## src/rtl/cmd_reg_target.sv

```systemverilog
// cmd_reg_target: command consumer that decodes register write/read commands
// from the parser byte stream into a bank of 32-bit control registers and
// pushes read replies as bytes into the reply FIFO.
//
// state  | meaning
// -------+---------------------------------------------------------------
// IDLE   | wait for our mask bit, ack and capture the opcode
// ADDR   | ack and capture the register address byte
// DATA   | ack four little-endian data bytes; write lands on entry to COMMIT
// COMMIT | reg_wr strobe cycle, new register value already visible
// RDCAP  | latch the read word (0 for an out-of-range address)
// REPLY  | emit addr + 4 data bytes, stalling while reply_full is high
// DRAIN  | ack and discard trailing bytes until the mask bit drops
module cmd_reg_target #(
  parameter int MASK_BIT = 0,
  parameter int N_REGS   = 8,
  parameter int ADDR_W   = 3
) (
  input  logic                clk,
  input  logic                reset,
  input  logic [7:0]          cmd_mask,
  input  logic [7:0]          data,
  output logic [7:0]          data_ack,
  output logic [32*N_REGS-1:0] regs,
  output logic                reg_wr,
  output logic [ADDR_W-1:0]   reg_wr_addr,
  output logic [7:0]          reply_data,
  output logic                reply_wr,
  input  logic                reply_full,
  output logic [7:0]          err_count
);

  typedef enum logic [2:0] {
    S_IDLE, S_ADDR, S_DATA, S_COMMIT, S_RDCAP, S_REPLY, S_DRAIN
  } state_t;

  state_t              state_q, state_d;
  logic                gap_q, gap_d;
  logic                is_rd_q, is_rd_d;
  logic [7:0]          addr_q, addr_d;
  logic [23:0]         word_q, word_d;
  logic [2:0]          cnt_q, cnt_d;
  logic [39:0]         reply_sh_q, reply_sh_d;
  logic [31:0]         regs_q [N_REGS];
  logic [31:0]         regs_d [N_REGS];
  logic                reg_wr_q, reg_wr_d;
  logic [ADDR_W-1:0]   reg_wr_addr_q, reg_wr_addr_d;
  logic [7:0]          err_q, err_d;

  logic                mask_hi;
  logic                ack_ok;
  logic                ack;
  logic                err_inc;
  logic                reply_go;
  logic                addr_ok;
  logic [ADDR_W-1:0]   addr_idx;
  logic [31:0]         word_full;
  logic [31:0]         rd_word;

  assign mask_hi   = cmd_mask[MASK_BIT];
  // a byte is only popped every other cycle so the parser can advance
  assign ack_ok    = mask_hi && !gap_q;
  assign addr_ok   = ({24'd0, addr_q} < 32'(N_REGS));
  assign addr_idx  = addr_q[ADDR_W-1:0];
  // bytes shift in from the top, so after d3 the word reads {d3,d2,d1,d0}
  assign word_full = {data, word_q};
  assign rd_word   = addr_ok ? regs_q[addr_idx] : 32'd0;

  // next-state, datapath and strobe decode
  always_comb begin
    state_d       = state_q;
    gap_d         = 1'b0;
    is_rd_d       = is_rd_q;
    addr_d        = addr_q;
    word_d        = word_q;
    cnt_d         = cnt_q;
    reply_sh_d    = reply_sh_q;
    regs_d        = regs_q;
    reg_wr_d      = 1'b0;
    reg_wr_addr_d = reg_wr_addr_q;
    ack           = 1'b0;
    err_inc       = 1'b0;
    reply_go      = 1'b0;
    case (state_q)
      S_IDLE: begin
        if (ack_ok) begin
          ack = 1'b1;
          if (data == 8'h01 || data == 8'h02) begin
            is_rd_d = (data == 8'h02);
            state_d = S_ADDR;
          end else begin
            err_inc = 1'b1;
            state_d = S_DRAIN;
          end
        end
      end
      S_ADDR: begin
        if (!mask_hi) begin
          err_inc = 1'b1;
          state_d = S_IDLE;
        end else if (ack_ok) begin
          ack     = 1'b1;
          addr_d  = data;
          cnt_d   = 3'd3;
          state_d = is_rd_q ? S_RDCAP : S_DATA;
        end
      end
      S_DATA: begin
        if (!mask_hi) begin
          err_inc = 1'b1;
          state_d = S_IDLE;
        end else if (ack_ok) begin
          ack    = 1'b1;
          word_d = word_full[31:8];
          if (cnt_q == 3'd0) begin
            // commit at this edge so the register and strobe appear together
            state_d = S_COMMIT;
            if (addr_ok) begin
              regs_d[addr_idx] = word_full;
              reg_wr_d         = 1'b1;
              reg_wr_addr_d    = addr_idx;
            end else begin
              err_inc = 1'b1;
            end
          end else begin
            cnt_d = cnt_q - 3'd1;
          end
        end
      end
      S_COMMIT: begin
        state_d = S_DRAIN;
      end
      S_RDCAP: begin
        reply_sh_d = {rd_word, addr_q};
        err_inc    = !addr_ok;
        cnt_d      = 3'd4;
        state_d    = S_REPLY;
      end
      S_REPLY: begin
        if (!reply_full) begin
          reply_go   = 1'b1;
          reply_sh_d = {8'd0, reply_sh_q[39:8]};
          if (cnt_q == 3'd0) state_d = S_DRAIN;
          else               cnt_d   = cnt_q - 3'd1;
        end
      end
      S_DRAIN: begin
        if (ack_ok)        ack     = 1'b1;
        else if (!mask_hi) state_d = S_IDLE;
      end
      default: state_d = S_IDLE;
    endcase
    gap_d = ack;
    err_d = (err_inc && err_q != 8'hFF) ? err_q + 8'd1 : err_q;
  end

  // output drive; strobes are forced low while reset is asserted
  always_comb begin
    data_ack           = 8'd0;
    data_ack[MASK_BIT] = ack && !reset;
    reply_wr           = reply_go && !reset;
    reply_data         = (state_q == S_REPLY && !reset) ? reply_sh_q[7:0] : 8'd0;
  end

  assign reg_wr      = reg_wr_q;
  assign reg_wr_addr = reg_wr_addr_q;
  assign err_count   = err_q;

  for (genvar gi = 0; gi < N_REGS; gi++) begin : g_flat
    assign regs[32*gi +: 32] = regs_q[gi];
  end

  // state and datapath registers with synchronous reset
  always_ff @(posedge clk) begin
    if (reset) begin
      state_q       <= S_IDLE;
      gap_q         <= 1'b0;
      is_rd_q       <= 1'b0;
      addr_q        <= 8'd0;
      word_q        <= 24'd0;
      cnt_q         <= 3'd0;
      reply_sh_q    <= 40'd0;
      reg_wr_q      <= 1'b0;
      reg_wr_addr_q <= '0;
      err_q         <= 8'd0;
      for (int i = 0; i < N_REGS; i++) regs_q[i] <= 32'd0;
    end else begin
      state_q       <= state_d;
      gap_q         <= gap_d;
      is_rd_q       <= is_rd_d;
      addr_q        <= addr_d;
      word_q        <= word_d;
      cnt_q         <= cnt_d;
      reply_sh_q    <= reply_sh_d;
      reg_wr_q      <= reg_wr_d;
      reg_wr_addr_q <= reg_wr_addr_d;
      err_q         <= err_d;
      regs_q        <= regs_d;
    end
  end

endmodule

```

## config.mk

```make
export PLATFORM = asap7
export DESIGN_NAME = cmd_reg_target
export DESIGN_NICKNAME = d
export VERILOG_FILES = /design/src/rtl/cmd_reg_target.sv
export SDC_FILE = /design/constraint.sdc
export NUM_CORES = 1
export LEC_CHECK = 0
export BUFFER_PORTS_ARGS = -buffer_cell BUFx2_ASAP7_75t_R
export CAP_MARGIN = 5
export CORE_AREA = 1 1 26.1 26.3
export CORNER = BC
export CTS_CLUSTER_DIAMETER = 50
export CTS_CLUSTER_SIZE = 16
export DETAILED_ROUTE_END_ITERATION = 12
export DIE_AREA = 0 0 27.1 27.3
export PLACE_DENSITY = 0.69
export RECOVER_POWER = 100
export SYNTH_ARGS = -nofsm -noshare
export SYNTH_HDL_FRONTEND = slang
export SYNTH_SLANG_ARGS = --single-unit
```

## constraint.sdc

```tcl
# times in ps, capacitances in fF
create_clock -name clk -period 280 [get_ports clk]
set_input_delay 14 -clock clk [delete_from_list [all_inputs] [get_ports clk]]
set_output_delay 14 -clock clk [all_outputs]
set_load 3 [all_outputs]
```

==> After elaboration in Yosys (flattened, before gate mapping) <==
Index checks and enable logic that the tools add are counted.
{ "totals": {"ff_bits": 348, "inputBits": 19, "output_inout_bits": 285, "elab_cells": 117} }
{ "classes": {"add_sub_neg": 2, "n_lt_le_gt_ge": 3, "eq_ne": 21, "muxes": 44, "bitwise_logic": 5, "reduce_logical": 24} }
{ "op_table": {"columns": ["operator", "n"], "rows": [
  ["256-bit bitwise mux", 1],
  ["32-bit two-way mux", 4],
  ["32-bit binary-select mux with 3-bit select", 1],
  ["32-bit demux with 3-bit select", 1],
  ["40-bit one-hot mux with 2 select lines", 1],
  ["3-bit two-way mux", 18],
  ["40-bit two-way mux", 1],
  ["3-bit one-hot mux with 7 select lines", 1],
  ["2-bit != test (second input constant)", 9],
  ["1-bit two-way mux", 12],
  ["3-bit one-hot mux with 4 select lines", 1],
  ["3-bit equality test (second input constant)", 3],
  ["3-bit != test (second input constant)", 3],
  ["3-bit AND reduction", 3],
  ["8-bit by 1-bit adder with 8-bit output (second input constant)", 1],
  ["8-bit by 1-bit equality test with 1-bit output (second input constant)", 1],
  ["8-bit by 2-bit equality test with 1-bit output (second input constant)", 1],
  ["8-bit by 4-bit less-than comparator with 1-bit output (second input constant)", 1],
  ["8-bit two-way mux", 1],
  ["8-bit != test (second input constant)", 1],
  ["8-bit AND reduction", 1],
  ["3-bit by 2-bit equality test with 1-bit output (second input constant)", 2],
  ["1-bit logical AND", 6],
  ["3-bit logical NOT", 2],
  ["17 further kinds", 23]
]} }

==> Longest topological paths before layout <==
Gate-level depths: netlist of the first run.
{ "logic_depth": {"word_depth": 7, "depth_mapped": 9, "ltp_nobuf": 6} }

==> Worst setup path after synthesis of the first run <==
OpenSTA, ideal clock, no wires.
{ "synth_path": {"path_kind": "register -> register", "start": "reg state_q[2]", "end": "reg regs_q (netlist bit regs[10])", "setup_time_ps": 15.2, "t_arrival_ps": 216.1, "required_time_ps": 264.8, "path_slack_ps": 48.7, "path_stages_with_launch": 9, "n_path_buf": 3, "synth_period_minus_slack_ps": 231.3, "path_cell_list": "DFFHQNx1 > BUFx6f > AND4x1 > AND4x2 > AND3x1 > AND3x1 > BUFx3 > BUFx3 > OA211x2"} }
{ "synth_via": {"elab_chain_len": 2} }
{ "synth_rtl": {"columns": ["item", "line_no", "rtl"], "rows": [
  ["from (decl)", "37", "state_t state_q, state_d;"],
  ["from (signal assigned)", "188", "state_q <= state_d;"],
  ["3-bit by 2-bit equality test with 1-bit output", "84", "case (state_q)"],
  ["5-bit AND reduction (no line)", null, null],
  ["to (signal assigned)", "198", "regs_q <= regs_d;"],
  ["to (decl)", "44", "logic [31:0] regs_q [N_REGS];"]
]} }
Every way passes these cells.
A chain may end at the register's enable or synchronous reset.

==> Final worst setup path of the first run <==
{ "layout_path": {"start": "reg addr_q[0]", "end": "reg reply_sh_q[18]"} }
{ "layout_via": {"elab_chain_len": 6, "word_cells_on_any_way": 7, "cone_classes": "order compare: 1; mux: 5; bitwise: 1"} }
{ "layout_rtl": {"columns": ["item", "line_no", "rtl"], "rows": [
  ["from (decl)", "40", "logic [7:0] addr_q, addr_d;"],
  ["from (signal assigned)", "191", "addr_q <= addr_d;"],
  ["3-bit inverter with 4-bit output (not written as such)", "67", "assign rd_word = addr_ok ? regs_q[addr_idx] : 32'd0;"],
  ["32-bit binary-select mux with 3-bit select", "67", null],
  ["32-bit two-way mux (not written as such) (2 in series)", "67", null],
  ["32-bit two-way mux *", "67", null],
  ["40-bit one-hot mux with 2 select lines *", "84", null],
  ["to (signal assigned)", "194", "reply_sh_q <= reply_sh_d;"],
  ["to (decl)", "43", "logic [39:0] reply_sh_q, reply_sh_d;"]
]} }
Every way passes the cells marked *; elsewhere a longest branch is shown, timed or not. The select of a mux whose other input is x is not followed.

==> summary.log, run 1 <==
INFO  outcome        run_status=finished, final reports clean
INFO  floorplan      die_height=27.3um
INFO  setup_path     worstPathArrival=338ps
INFO  sta            setup_violations=0
INFO  logic_synthesis post_synthesis_sequential_area_ratio=40.7%
INFO  power_and_ir_drop power_per_standard_cell_area=19800mW/mm^2
INFO  clock_network  cts_tree=built
INFO  power_and_ir_drop static-leakage-power=202nW
INFO  global_route   global_route.overflow_total=0
INFO  setup_path     end_kind=flip-flop
INFO  power_and_ir_drop share_comb_of_total_power=28.6%
INFO  route          detail_route.wirelength=7350um
INFO  sta            slew_headroom=35.3%
INFO  floorplan      starting_density=39.6%
INFO  sta            fmaxAchievable=3640MHz
INFO  sta            worst_slack=5.64ps
INFO  floorplan      dieWidth=27.1um
INFO  placed_design  dp_hpwl=5230um
INFO  power_and_ir_drop total_switching_power=1.74mW
INFO  logic_synthesis post_synth_instance_area=249squm
INFO  setup_path     criticalPathCategory=reg2reg
INFO  logic_synthesis post_synth_inst_count=2025
INFO  cells_and_area commonest_cells_after_routing_fill_and_taps_aside=OA211x2 (438), DFFHQNx1 (347), NAND2x1 (342)
INFO  route          drt-pass1-iter-count=4
INFO  floorplan      ios=304
INFO  sta            worst_clock_skew_on_the_final_layout=8.15ps
INFO  cells_and_area syn_to_final_growth=10.1%
INFO  sta            setup_tns=0ps
INFO  cells_and_area final_instance_area=274squm
INFO  sta            final_hold_viol_count=0
INFO  setup_path     cp_data_required_time=343ps
INFO  placed_design  portBuffers=289
INFO  route          detail_route.wl_per_cell=3.06um
INFO  cells_and_area nets=2229
INFO  global_route   grt_pass1_wl=10400um
INFO  logic_synthesis yosys_register_bits=348
INFO  power_and_ir_drop intPower=3.70mW
INFO  cells_and_area seq_area=102squm
INFO  cells_and_area fillerInstances=3139
INFO  logic_synthesis postSynth.topFlopCell=DFFHQNx1
INFO  run            cap_violations=0
INFO  global_route   first_global_vias=17000
INFO  setup_path     worst_setup_path_start_kind=flip-flop
INFO  logic_synthesis synth-warning-count=1
INFO  setup_path     worst-path-buf-inv=2
INFO  placed_design  placer_congestion=0.587
INFO  setup_path     crit_chain=BUFx3 -> BUFx2 -> NAND2x1 -> OA211x2 -> OR3x1 -> AO32x1 -> OA21x2
INFO  clock_network  cts.path.max_buffers=3
INFO  clock_network  clk_latency=73ps
INFO  floorplan      die-area=740squm
INFO  placed_design  placement.setup.worst_slack=16.8ps
INFO  route          detail_route.iter0.violations=641
INFO  power_and_ir_drop netSwitchingFraction=32.0%
INFO  logic_synthesis synthArstFlopShare=0%
INFO  setup_path     slowest_delay=54ps
INFO  setup_path     reg2reg_slack=6ps
INFO  route          post_drt_antenna_nets=0
INFO  setup_path     critical_path.slowest_cell=BUFx2
INFO  global_route   largest_net_degree_at_the_start_of_global_routing=109
INFO  sta            worstMarginPinSlew=207ps
INFO  setup_path     crit_fanout=28
INFO  floorplan      floorplan.rows=93
INFO  power_and_ir_drop worst_ir_drop_vdd=6.53mV
INFO  power_and_ir_drop clockPowerShare=27.7%
INFO  logic_synthesis postSynthAreaPerCell=0.123squm
INFO  clock_network  clock-sinks=348
INFO  power_and_ir_drop post-layout-total-power=5.44mW
INFO  clock_network  cts.reportedPaths.clkPinSlew=14ps
INFO  sta            slew_violations=0
INFO  setup_path     critPathTopFamily=buffers and inverters
INFO  route          post_drt_via_cell_ratio=8.30
INFO  clock_network  cts.repair_timing.setup_buffer_count=0
INFO  floorplan      fp.coreArea=629squm
INFO  route          dr_total_vias=20000
INFO  clock_network  cts-htree-levels=1
INFO  power_and_ir_drop sequentialPowerShare=43.7%
INFO  hold_path      hold_class=in2reg
INFO  placed_design  placement.cell_area=265squm
INFO  cells_and_area final_common_cell=OA211x2
INFO  sta            finalCritPeriodShare=98.0%
INFO  cells_and_area drive_gt1_share=41.1%
INFO  cells_and_area multi_input_area=118squm
INFO  logic_synthesis number_of_library_cell_types_mapped_by_synthesis=35
INFO  clock_network  clk_root_buffer_cell=BUFx8
INFO  sta            rsz0062_at_grt=no
INFO  sta            timing.final.crit_period=274ps
INFO  clock_network  number_of_buffers_created_by_cts=25
INFO  route          drcViolationCount=0
INFO  global_route   grt.total_usage=11.4%
INFO  cells_and_area num_antenna_cells=0
==> synthesized netlist by cell type (3+ instances only) <==
library cell | number | area [sq um]
OR4x1 | 4 | 0.408
NAND2x1 | 343 | 30.0
AND5x1 | 3 | 0.350
BUFx2 | 177 | 12.9
OA21x2 | 36 | 3.67
AO32x1 | 36 | 4.20
BUFx6f | 7 | 1.02
AOI21x1 | 4 | 0.467
OAI21x1 | 7 | 0.816
INVx1 | 314 | 13.7
DFFHQNx1 | 348 | 101
AND2x2 | 22 | 1.92
AND2x4 | 6 | 0.875
NOR2x1 | 18 | 1.57
AO21x1 | 119 | 10.4
OR2x2 | 6 | 0.525
AOI211x1 | 9 | 1.57
BUFx3 | 20 | 1.75
OR3x1 | 74 | 6.47
OA211x2 | 438 | 51.1
AND3x1 | 17 | 1.49
==> worst paths after layout <==
check	to	startpoint	cells past startpoint
max	reply_sh_q[18]	addr_q[0]	7
min	regs[31]	data[7]	4
max reg2reg	reply_sh_q[18]	addr_q[0]	7
min reg2reg	reply_sh_q[3]	reply_sh_q[3]	1
==> routing by layer <==
metal | vias to the layer above | global-route usage, % | wire (um)
M6 | 0 | 0 | 0
M3 | 1610 | 22.7 | 3450
M1 | 7226 | - | -
M4 | 223 | 3.68 | 965
M7 | - | 0 | 0
M5 | 0 | 1.73 | 192
M2 | 10900 | 27.5 | 2750
==> worst register-to-register path, stage delays in order, from the launching register on <==
cell and delay (ps):
DFFHQNx3 50, BUFx3 31, BUFx2 61, NAND2x1 25
OA211x2 31, OR3x1 25, AO32x1 26, OA21x2 18
==> timing repair <==
item                                    4_1_cts  5_1_grt
hold buffers                                 28        0
hold endpoints to repair                    100        0
resized for setup                             2        1
endpoints found under the setup margin        8        8
==> logic make-up after synthesis <==
kind of cell | Yosys count | synth area share [%]
compound gates | 654 | 29.3
buf+inv | 520 | 11.9
simple gates | 500 | 17.9
flops | 348 | 40.7
xor+xnor | 2 | 0.129
other cells | 1 | 0.0175
==> flip-flops by register name, summed over array words and instances, names as in the netlist <==
name         count
regs           256
word_q          24
is_rd_q          1
reg_wr           1
gap_q            1
state_q          3
reply_sh_q      40
reg_wr_addr      3
err_count        8
addr_q           8
cnt_q            3
==> final cells by class <==
type / instances / area share, %
Multi-Input combinational cell: 1156 / 42.9
Timing Repair Buffer: 358 / 9.96
Sequential cell: 348 / 37.0
Tie cell: 7 / 0.112
Clock buffer: 35 / 3.03
Clock inverter: 1 / 0.0266
Inverter: 314 / 5.02
Tap cell: 186 / 1.98
==> power by group through the flow <==
| stage | clock [mW] | sequential, mW | combinational, mW |
|---|---|---|---|
| floorplan | 0 | 2.34 | 1.39 |
| global placement | 0 | 2.44 | 1.52 |
| detailed placement | 0 | 2.44 | 1.53 |
| CTS | 1.51 | 2.38 | 1.55 |
| global route | 1.56 | 2.39 | 1.61 |
| finish | 1.51 | 2.38 | 1.56 |
==> metrics by stage <==
stage / utilization (%) / hold WS [ps] / instances
2_1_floorplan: - / 21.0 / 2031
3_3_place_gp: 42.1 / 38.4 / 2341
3_5_place_dp: 42.1 / 38.5 / 2341
4_1_cts: 43.7 / 1.00 / 2405
5_1_grt: 43.6 / 3.04 / 2405
6_report: 43.6 / 4.56 / 2405
No activity file was read; power rests on OpenSTA's default activity.
==> run 2: changes to the inputs <==
ABC_AREA = 1   (was default)
CORE_AREA = 1 1 27.3 27.5   (was 1 1 26.1 26.3)
DIE_AREA = 0 0 28.3 28.5   (was 0 0 27.1 27.3)
PLACE_DENSITY = 0.71   (was 0.69)
clock period = 243 ps   (was 280 ps; I/O delays follow)
==> summary.log, run 2 <==
INFO  power_and_ir_drop worst_ir_drop_vdd=8.10mV [was 6.53 mV]
INFO  cells_and_area syn_to_final_growth=12.3% [was 10.1%]
INFO  route          detail_route.wirelength=7380um [was 7350 um]
INFO  power_and_ir_drop share_comb_of_total_power=26.4% [was 28.6%]
INFO  setup_path     crit_chain=BUFx24 -> BUFx12f -> AO21x1 -> AO21x1 -> NAND2x1 -> OAI21x1 -> AOI21x1 [was BUFx3 -> BUFx2 -> NAND2x1 -> OA211x2 -> OR3x1 -> AO32x1 -> OA21x2]
INFO  setup_path     slowest_delay=54ps [about the same]
INFO  setup_path     r2r.worst_path.cells=7 [unchanged]
INFO  cells_and_area fillerInstances=3437 [was 3139]
INFO  sta            final_hold_viol_count=0 [unchanged]
INFO  logic_synthesis number_of_library_cell_types_mapped_by_synthesis=30 [was 35]
INFO  logic_synthesis synth-warning-count=1 [unchanged]
INFO  sta            slew_headroom=10.6% [was 35.3%]
INFO  cells_and_area largest_register_ff_count=256 [unchanged]
INFO  logic_synthesis combinational_family_with_the_most_area_after_synthesis=compound AO/OA/AOI/OAI gates [unchanged]
INFO  logic_synthesis postSynth.topFlopCell=DFFHQNx1 [unchanged]
INFO  floorplan      fp.coreArea=687squm [was 629 sq um]
INFO  placed_design  dp_hpwl=5360um [was 5230 um]
INFO  run            cap_violations=0 [unchanged]
INFO  global_route   grt.total_usage=10.6% [was 11.4%]
INFO  sta            worstMarginPinSlew=286ps [was 207 ps]
INFO  power_and_ir_drop intPower=3.97mW [was 3.70 mW]
INFO  hold_path      hold_class=in2reg [unchanged]
INFO  clock_network  cts_tree=built [unchanged]
INFO  logic_synthesis postSynthAreaPerCell=0.119squm [was 0.123 sq um]
INFO  logic_synthesis yosys_register_bits=348 [unchanged]
INFO  setup_path     critical-path-top-cell-by-count=AO21x1
INFO  logic_synthesis synth-compound-area-share=28.5% [was 29.3%]
INFO  cells_and_area num_antenna_cells=0 [unchanged]
INFO  power_and_ir_drop total_switching_power=1.92mW [was 1.74 mW]
INFO  placed_design  placement.setup.worst_slack=2.44ps [was 16.8 ps]
INFO  outcome        failed_checks=setup timing
INFO  global_route   grt_pass1_wl=10900um [was 10400 um]
INFO  cells_and_area drive_gt1_share=31.3% [was 41.1%]
INFO  sta            fmaxAchievable=3220MHz [was 3640 MHz]
INFO  route          drcViolationCount=0 [unchanged]
INFO  power_and_ir_drop sequentialPowerShare=43.8% [was 43.7%]
INFO  placed_design  placer_congestion=0.565 [was 0.587]
INFO  logic_synthesis synthTopCellsByArea=DFFHQNx1 (37%), AOI21x1 (14%), NAND2x1 (11%) [was DFFHQNx1 (41%), OA211x2 (20%), NAND2x1 (12%)]
INFO  logic_synthesis synth-adder-area-share=0% [unchanged]
INFO  clock_network  clk_latency=75ps [was 73 ps]
INFO  clock_network  cts.path.max_buffers=3 [unchanged]
INFO  global_route   global_route.overflow_total=0 [unchanged]
INFO  floorplan      die_height=28.5um [was 27.3 um]
INFO  floorplan      dieWidth=28.3um [was 27.1 um]
INFO  cells_and_area post-route-util=44.7% [was 43.6%]
INFO  clock_network  number_of_buffers_created_by_cts=25 [unchanged]
INFO  setup_path     crit_fanout=80 [was 28]
INFO  route          post_drt_via_cell_ratio=7.16 [was 8.30]
INFO  logic_synthesis netlist.area_leader.share=37.1% [was 40.7%]
INFO  power_and_ir_drop clockPowerShare=29.8% [was 27.7%]
INFO  logic_synthesis post_synth_inst_count=2308 [was 2025]
INFO  logic_synthesis post_synthesis_sequential_area_ratio=37.1% [was 40.7%]
INFO  route          dr_total_vias=20200 [was 20000]
INFO  logic_synthesis synth_most_common_cell=NAND2x1 [was OA211x2]
INFO  placed_design  portBuffers=289 [unchanged]
INFO  cells_and_area nets=2595 [was 2229]
INFO  logic_synthesis synth_simple_gate_area_share=22.9% [was 17.9%]
INFO  setup_path     criticalPathCategory=reg2reg [unchanged]
INFO  power_and_ir_drop netSwitchingFraction=32.6% [was 32.0%]
INFO  sta            finalCritPeriodShare=128% [was 98.0%]
INFO  sta            worst_clock_skew_on_the_final_layout=10.3ps [was 8.15 ps]
INFO  power_and_ir_drop power_per_standard_cell_area=19200mW/mm^2 [was 19800 mW/mm^2]
INFO  global_route   first_global_vias=18700 [was 17000]
INFO  floorplan      ios=304 [unchanged]
INFO  setup_path     cp_data_required_time=297ps [was 343 ps]
INFO  sta            slew_violations=0 [unchanged]
INFO  cells_and_area final_common_cell=NAND2x1 [was OA211x2]
INFO  logic_synthesis synthArstFlopShare=0% [unchanged]
INFO  sta            worst_slack=-67.7ps [was 5.64 ps]
INFO  clock_network  clk_root_buffer_cell=BUFx8 [unchanged]
INFO  route          detail_route.iter0.violations=292 [was 641]
INFO  logic_synthesis post_synth_instance_area=274squm [was 249 sq um]
INFO  floorplan      die-area=807squm [was 740 sq um]
INFO  route          post_drt_antenna_nets=0 [unchanged]
INFO  setup_path     worstPathArrival=365ps [was 338 ps]
INFO  setup_path     critical_path.slowest_cell=DFFHQNx3 [was BUFx2]
INFO  sta            timing.final.crit_period=311ps [was 274 ps]
INFO  sta            setup_violations=69 [was 0]
INFO  sta            finalHoldWorstSlack=1.05ps [was 4.56 ps]
INFO  clock_network  cts-htree-levels=1 [unchanged]
INFO  setup_path     end_kind=flip-flop [unchanged]
INFO  route          drt-pass1-iter-count=4 [unchanged]
INFO  clock_network  cts.reportedPaths.clkPinSlew=12ps [was 14 ps]
INFO  hold_path      worst_hold_path.num_cells=5 [was 4]
INFO  logic_synthesis post_synth_most_frequent_cells=NAND2x1 (354), DFFHQNx1 (348), AOI21x1 (335) [was OA211x2 (438), DFFHQNx1 (348), NAND2x1 (343)]
INFO  logic_synthesis dominant_cell_type_by_area_after_synthesis=DFFHQNx1 [unchanged]
INFO  floorplan      starting_density=39.8% [was 39.6%]
INFO  cells_and_area commonest_cells_after_routing_fill_and_taps_aside=NAND2x1 (353), DFFHQNx1 (346), AOI21x1 (335) [was OA211x2 (438), DFFHQNx1 (347), NAND2x1 (342)]
INFO  route          detail_route.wl_per_cell=2.61um [was 3.06 um]
INFO  setup_path     reg2reg_slack=-68ps [was 6 ps]
INFO  sta            setup_tns=-1229ps [was 0 ps]
INFO  global_route   largest_net_degree_at_the_start_of_global_routing=80 [was 109]
INFO  power_and_ir_drop static-leakage-power=217nW [was 202 nW]
INFO  logic_synthesis synthXorXnorAreaFrac=0.469% [was 0.129%]
INFO  clock_network  clock-sinks=348 [unchanged]
INFO  setup_path     worst_setup_path_start_kind=flip-flop [unchanged]
INFO  floorplan      floorplan.rows=97 [was 93]
INFO  outcome        run_status=finished, violations left [was finished, final reports clean]
==> run 2: cell families (layout without fill, tap and decap cells) <==
group	count (synthesis)	in the layout
AO/OA/AOI/OAI	757	757
AND/OR/NAND/NOR	701	701
buffers and inverters	493	763
flip-flops	348	348
XOR/XNOR	8	8
other	1	7
==> run 2: area by class of cell <==
class	instances	area [sq um]	share of cell area, %
Inverter	310	13.7	4.46
Timing Repair Buffer	418	34.0	11.0
Multi-Input combinational cell	1466	142	46.3
Tie cell	7	0.306	0.0996
Tap cell	243	7.09	2.30
Clock buffer	33	8.16	2.66
Clock inverter	2	0.219	0.0711
Sequential cell	348	102	33.0
==> run 2: worst max-delay path, delay by kind of cell, from the launching register on <==
kind,cells,cell delay [ps]
simple gates,1,13
flops,1,54
buf+inv,2,72
compound gates,4,58
==> run 2: per-stage QoR <==
stage	power, mW	std cells	cell area [sq um]
after global routing	6.02	2827	307
after global placement	4.11	2747	295
final	5.89	2827	307
after detailed placement	4.13	2747	295
after floorplan	3.89	2314	274
after CTS	5.86	2816	306
==> run 2: timing repair <==
action / CTS / global route
hold buffers: 31 / 0
gates resized for setup: 4 / 10
cloned: 1 / 1
endpoints found under the setup margin: 27 / 173
endpoints found under the hold margin: 105 / 0
setup buffers: 2 / 10
pin swaps: 1 / 5
==> run 2: metal layers <==
| metal | vias up | track usage (%) | wire [um] | part of all wire (%) |
|---|---|---|---|---|
| M7 | - | 0 | 0 | 0 |
| M2 | 11100 | 24.9 | 2860 | 39 |
| M4 | 215 | 2.54 | 678 | 9.2 |
| M3 | 1164 | 22.3 | 3650 | 50 |
| M5 | 0 | 1.74 | 181 | 2.5 |
| M6 | 0 | 0 | 0 | 0 |
| M1 | 7766 | - | - | - |
==> run 2: path summary, 6_finish.rpt <==
kind / startpoint / endpoint
setup reg to reg: addr_q[0] / reply_sh_q[36]
hold / removal: data[0] / addr_q[0]
setup / recovery: addr_q[0] / reply_sh_q[36]
hold reg to reg: err_count[7] / err_count[7]
==> run 2: power groups by stage <==
stage                     registers, mW  logic [mW]  clock network (mW)
after floorplan                    2.55        1.34                   0
after global placement             2.65        1.47                   0
after detailed placement           2.65        1.48                   0
after CTS                          2.58        1.51                1.76
after global routing               2.59        1.61                1.82
final                              2.58        1.55                1.76
==> run 3: changes to the inputs <==
==> constraint.sdc (replaced) <==
# times in ps, capacitances in fF
create_clock -name clk -period 243 [get_ports clk]
set_input_delay 60.75 -clock clk [delete_from_list [all_inputs] [get_ports clk]]
set_output_delay 60.75 -clock clk [all_outputs]
set_load 3 [all_outputs]
==> summary.log, run 3 (synthesis results as in run 2) <==
INFO  outcome        run_status=finished, violations left [unchanged]
INFO  outcome        failed_checks=setup timing [unchanged]
INFO  global_route   first_global_vias=18600 [was 18700]
INFO  cells_and_area final_common_cell=NAND2x1 [unchanged]
INFO  placed_design  dp_hpwl=5380um [was 5360 um]
INFO  sta            setup_violations=10 [was 69]
INFO  route          detail_route.wirelength=7420um [was 7380 um]
INFO  placed_design  portBuffers=289 [unchanged]
INFO  setup_path     worst_setup_path_start_kind=flip-flop [unchanged]
INFO  floorplan      die_height=28.5um [unchanged]
INFO  clock_network  cts.reportedPaths.clkPinSlew=12ps [about the same]
INFO  global_route   largest_net_degree_at_the_start_of_global_routing=64 [was 80]
INFO  hold_path      hold_class=in2reg [unchanged]
INFO  power_and_ir_drop power_per_standard_cell_area=19200mW/mm^2 [about the same]
INFO  sta            worst_clock_skew_on_the_final_layout=11.3ps [was 10.3 ps]
INFO  setup_path     critical_path.slowest_cell=DFFHQNx2 [was DFFHQNx3]
INFO  cells_and_area commonest_cells_after_routing_fill_and_taps_aside=NAND2x1 (353), DFFHQNx1 (345), AOI21x1 (335) [was NAND2x1 (353), DFFHQNx1 (346), AOI21x1 (335)]
INFO  clock_network  number_of_buffers_created_by_cts=25 [unchanged]
INFO  global_route   grt_pass1_wl=10800um [was 10900 um]
INFO  hold_path      worst_hold_path.num_cells=2 [was 5]
INFO  sta            rsz0062_at_grt=yes
INFO  setup_path     worstPathArrival=199ps [was 365 ps]
INFO  setup_path     timing.critical_path.depth=5 [was 7]
INFO  power_and_ir_drop worst_ir_drop_vdd=7.47mV [was 8.10 mV]
INFO  clock_network  cts.path.max_buffers=3 [unchanged]
INFO  global_route   global_route.overflow_total=0 [unchanged]
INFO  cells_and_area nets=2594 [was 2595]
INFO  power_and_ir_drop static-leakage-power=223nW [was 217 nW]
INFO  route          detail_route.iter0.violations=268 [was 292]
INFO  cells_and_area num_antenna_cells=0 [unchanged]
INFO  route          dr_total_vias=20300 [was 20200]
INFO  setup_path     critPathTopFamily=flip-flops [was buffers and inverters]
INFO  cells_and_area drive_gt1_share=31.3% [about the same]
INFO  floorplan      ios=304 [unchanged]
INFO  sta            fmaxAchievable=3850MHz [was 3220 MHz]
INFO  route          drcViolationCount=0 [unchanged]
INFO  clock_network  clk_latency=79ps [was 75 ps]
INFO  global_route   grt.total_usage=10.6% [about the same]
INFO  setup_path     worst-path-buf-inv=2 [unchanged]
INFO  cells_and_area syn_to_final_growth=13.0% [was 12.3%]
INFO  floorplan      fp.coreArea=687squm [unchanged]
INFO  sta            slew_violations=0 [unchanged]
INFO  sta            setup_tns=-144ps [was -1229 ps]
INFO  setup_path     end_kind=output port [was flip-flop]
INFO  cells_and_area fillerInstances=3485 [was 3437]
INFO  setup_path     crit_chain=NOR2x2 -> NAND2x2 -> INVx3 -> AND3x1 -> BUFx3 [was BUFx24 -> BUFx12f -> AO21x1 -> AO21x1 -> NAND2x1 -> OAI21x1 -> AOI21x1]
INFO  floorplan      floorplan.rows=97 [unchanged]
INFO  cells_and_area final_instance_area=309squm [was 307 sq um]
INFO  clock_network  cts-htree-levels=1 [unchanged]
INFO  sta            finalCritPeriodShare=107% [was 128%]
INFO  clock_network  clk_root_buffer_cell=BUFx8 [unchanged]
INFO  floorplan      starting_density=39.8% [unchanged]
INFO  setup_path     cp_data_required_time=182ps [was 297 ps]
INFO  clock_network  clock-sinks=348 [unchanged]
INFO  setup_path     crit_fanout=5 [was 80]
INFO  sta            final_hold_viol_count=0 [unchanged]
INFO  sta            worstMarginPinSlew=212ps [was 286 ps]
INFO  placed_design  placement.cell_area=297squm [was 295 sq um]
INFO  route          post_drt_via_cell_ratio=7.20 [was 7.16]
INFO  power_and_ir_drop post-layout-total-power=5.93mW [was 5.89 mW]
INFO  setup_path     r2r.worst_path.cells=9 [was 7]
INFO  route          post_drt_antenna_nets=0 [unchanged]
INFO  setup_path     criticalPathCategory=reg2out [was reg2reg]
INFO  sta            worst_slack=-17.0ps [was -67.7 ps]
INFO  route          drt-pass1-iter-count=3 [was 4]
INFO  cells_and_area largest_register_ff_count=256 [unchanged]
INFO  floorplan      die-area=807squm [unchanged]
INFO  clock_network  cts_tree=built [unchanged]
INFO  sta            timing.final.crit_period=260ps [was 311 ps]
INFO  sta            finalHoldWorstSlack=4.68ps [was 1.05 ps]
INFO  run            cap_violations=0 [unchanged]
INFO  sta            slew_headroom=33.8% [was 10.6%]
INFO  placed_design  placer_congestion=0.573 [was 0.565]
INFO  setup_path     reg2reg_slack=2ps [was -68 ps]
INFO  route          detail_route.wl_per_cell=2.63um [was 2.61 um]
INFO  setup_path     slowest_delay=50ps [was 54 ps]
INFO  floorplan      dieWidth=28.3um [unchanged]
==> run 3: changes by cell type in the layout (fill, tap and decap cells not counted) <==
cell        change
INVx3           +2
INVx8           -1
BUFx3          +26
BUFx12f         +1
BUFx4           +1
BUFx4f          -2
BUFx6f         +15
DFFHQNx2        +1
INVx2           -1
DFFHQNx1        -1
BUFx2          -44
CKINVDCx16      +1
==> run 3: per-stage QoR <==
| stage | cells | util [%] | worst slack (ps) |
|---|---|---|---|
| after floorplan | 2314 | - | 10.7 |
| after global placement | 2759 | 43.2 | -19.0 |
| after detailed placement | 2759 | 43.2 | -19.5 |
| after CTS | 2804 | 44.7 | -24.7 |
| after global routing | 2825 | 45.0 | -25.5 |
| final | 2825 | 45.0 | -17.0 |
==> run 3: power breakdown <==
| part | leakage, nW | switching [mW] | internal, mW | total, mW |
|---|---|---|---|---|
| registers | 57.5 | 0.172 | 2.41 | 2.59 |
| clock network | 8.25 | 0.834 | 0.941 | 1.77 |
| logic | 157 | 0.944 | 0.627 | 1.57 |
==> run 3: path summary, 6_finish.rpt <==
path / end / start
setup / recovery: reply_data[3] / state_q[2]
hold / removal: regs[31] / reset
setup reg to reg: regs[135] / addr_q[4]
hold reg to reg: err_count[7] / err_count[7]
==> run 3: timing repair <==
| action | 4_1_cts | 5_1_grt |
|---|---|---|
| setup endpoints to repair | 14 | 48 |
| cloned | 1 | 2 |
| gates resized for setup | 25 | 8 |
| setup buffers | 9 | 19 |
| endpoints found under the hold margin | 1 | 0 |
| pin swaps | 8 | 8 |
| hold buffers | 1 | 0 |
==> run 3: layer usage <==
metal / share of wire, % / wire, um / vias to the layer above / GRT usage, %
M7: 0 / 0 / - / 0
M6: 0 / 0 / 0 / 0
M5: 2.2 / 163 / 0 / 1.56
M4: 9.1 / 677 / 217 / 2.40
M3: 50 / 3680 / 1239 / 22.1
M2: 39 / 2910 / 11100 / 25.2
M1: - / - / 7763 / -
==> run 3: layout make-up <==
cell class | instances | area (sq um) | share of cell area, %
clock buffers | 32 | 8.09 | 2.62
clock inverters | 2 | 0.510 | 0.165
inverters | 310 | 13.7 | 4.44
multi-input cells | 1466 | 142 | 46.1
flip-flops and latches | 348 | 102 | 32.8
well taps | 243 | 7.09 | 2.29
tie cells | 7 | 0.306 | 0.0990
repair buffers | 416 | 35.4 | 11.5
repair inverters | 1 | 0.0729 | 0.0236
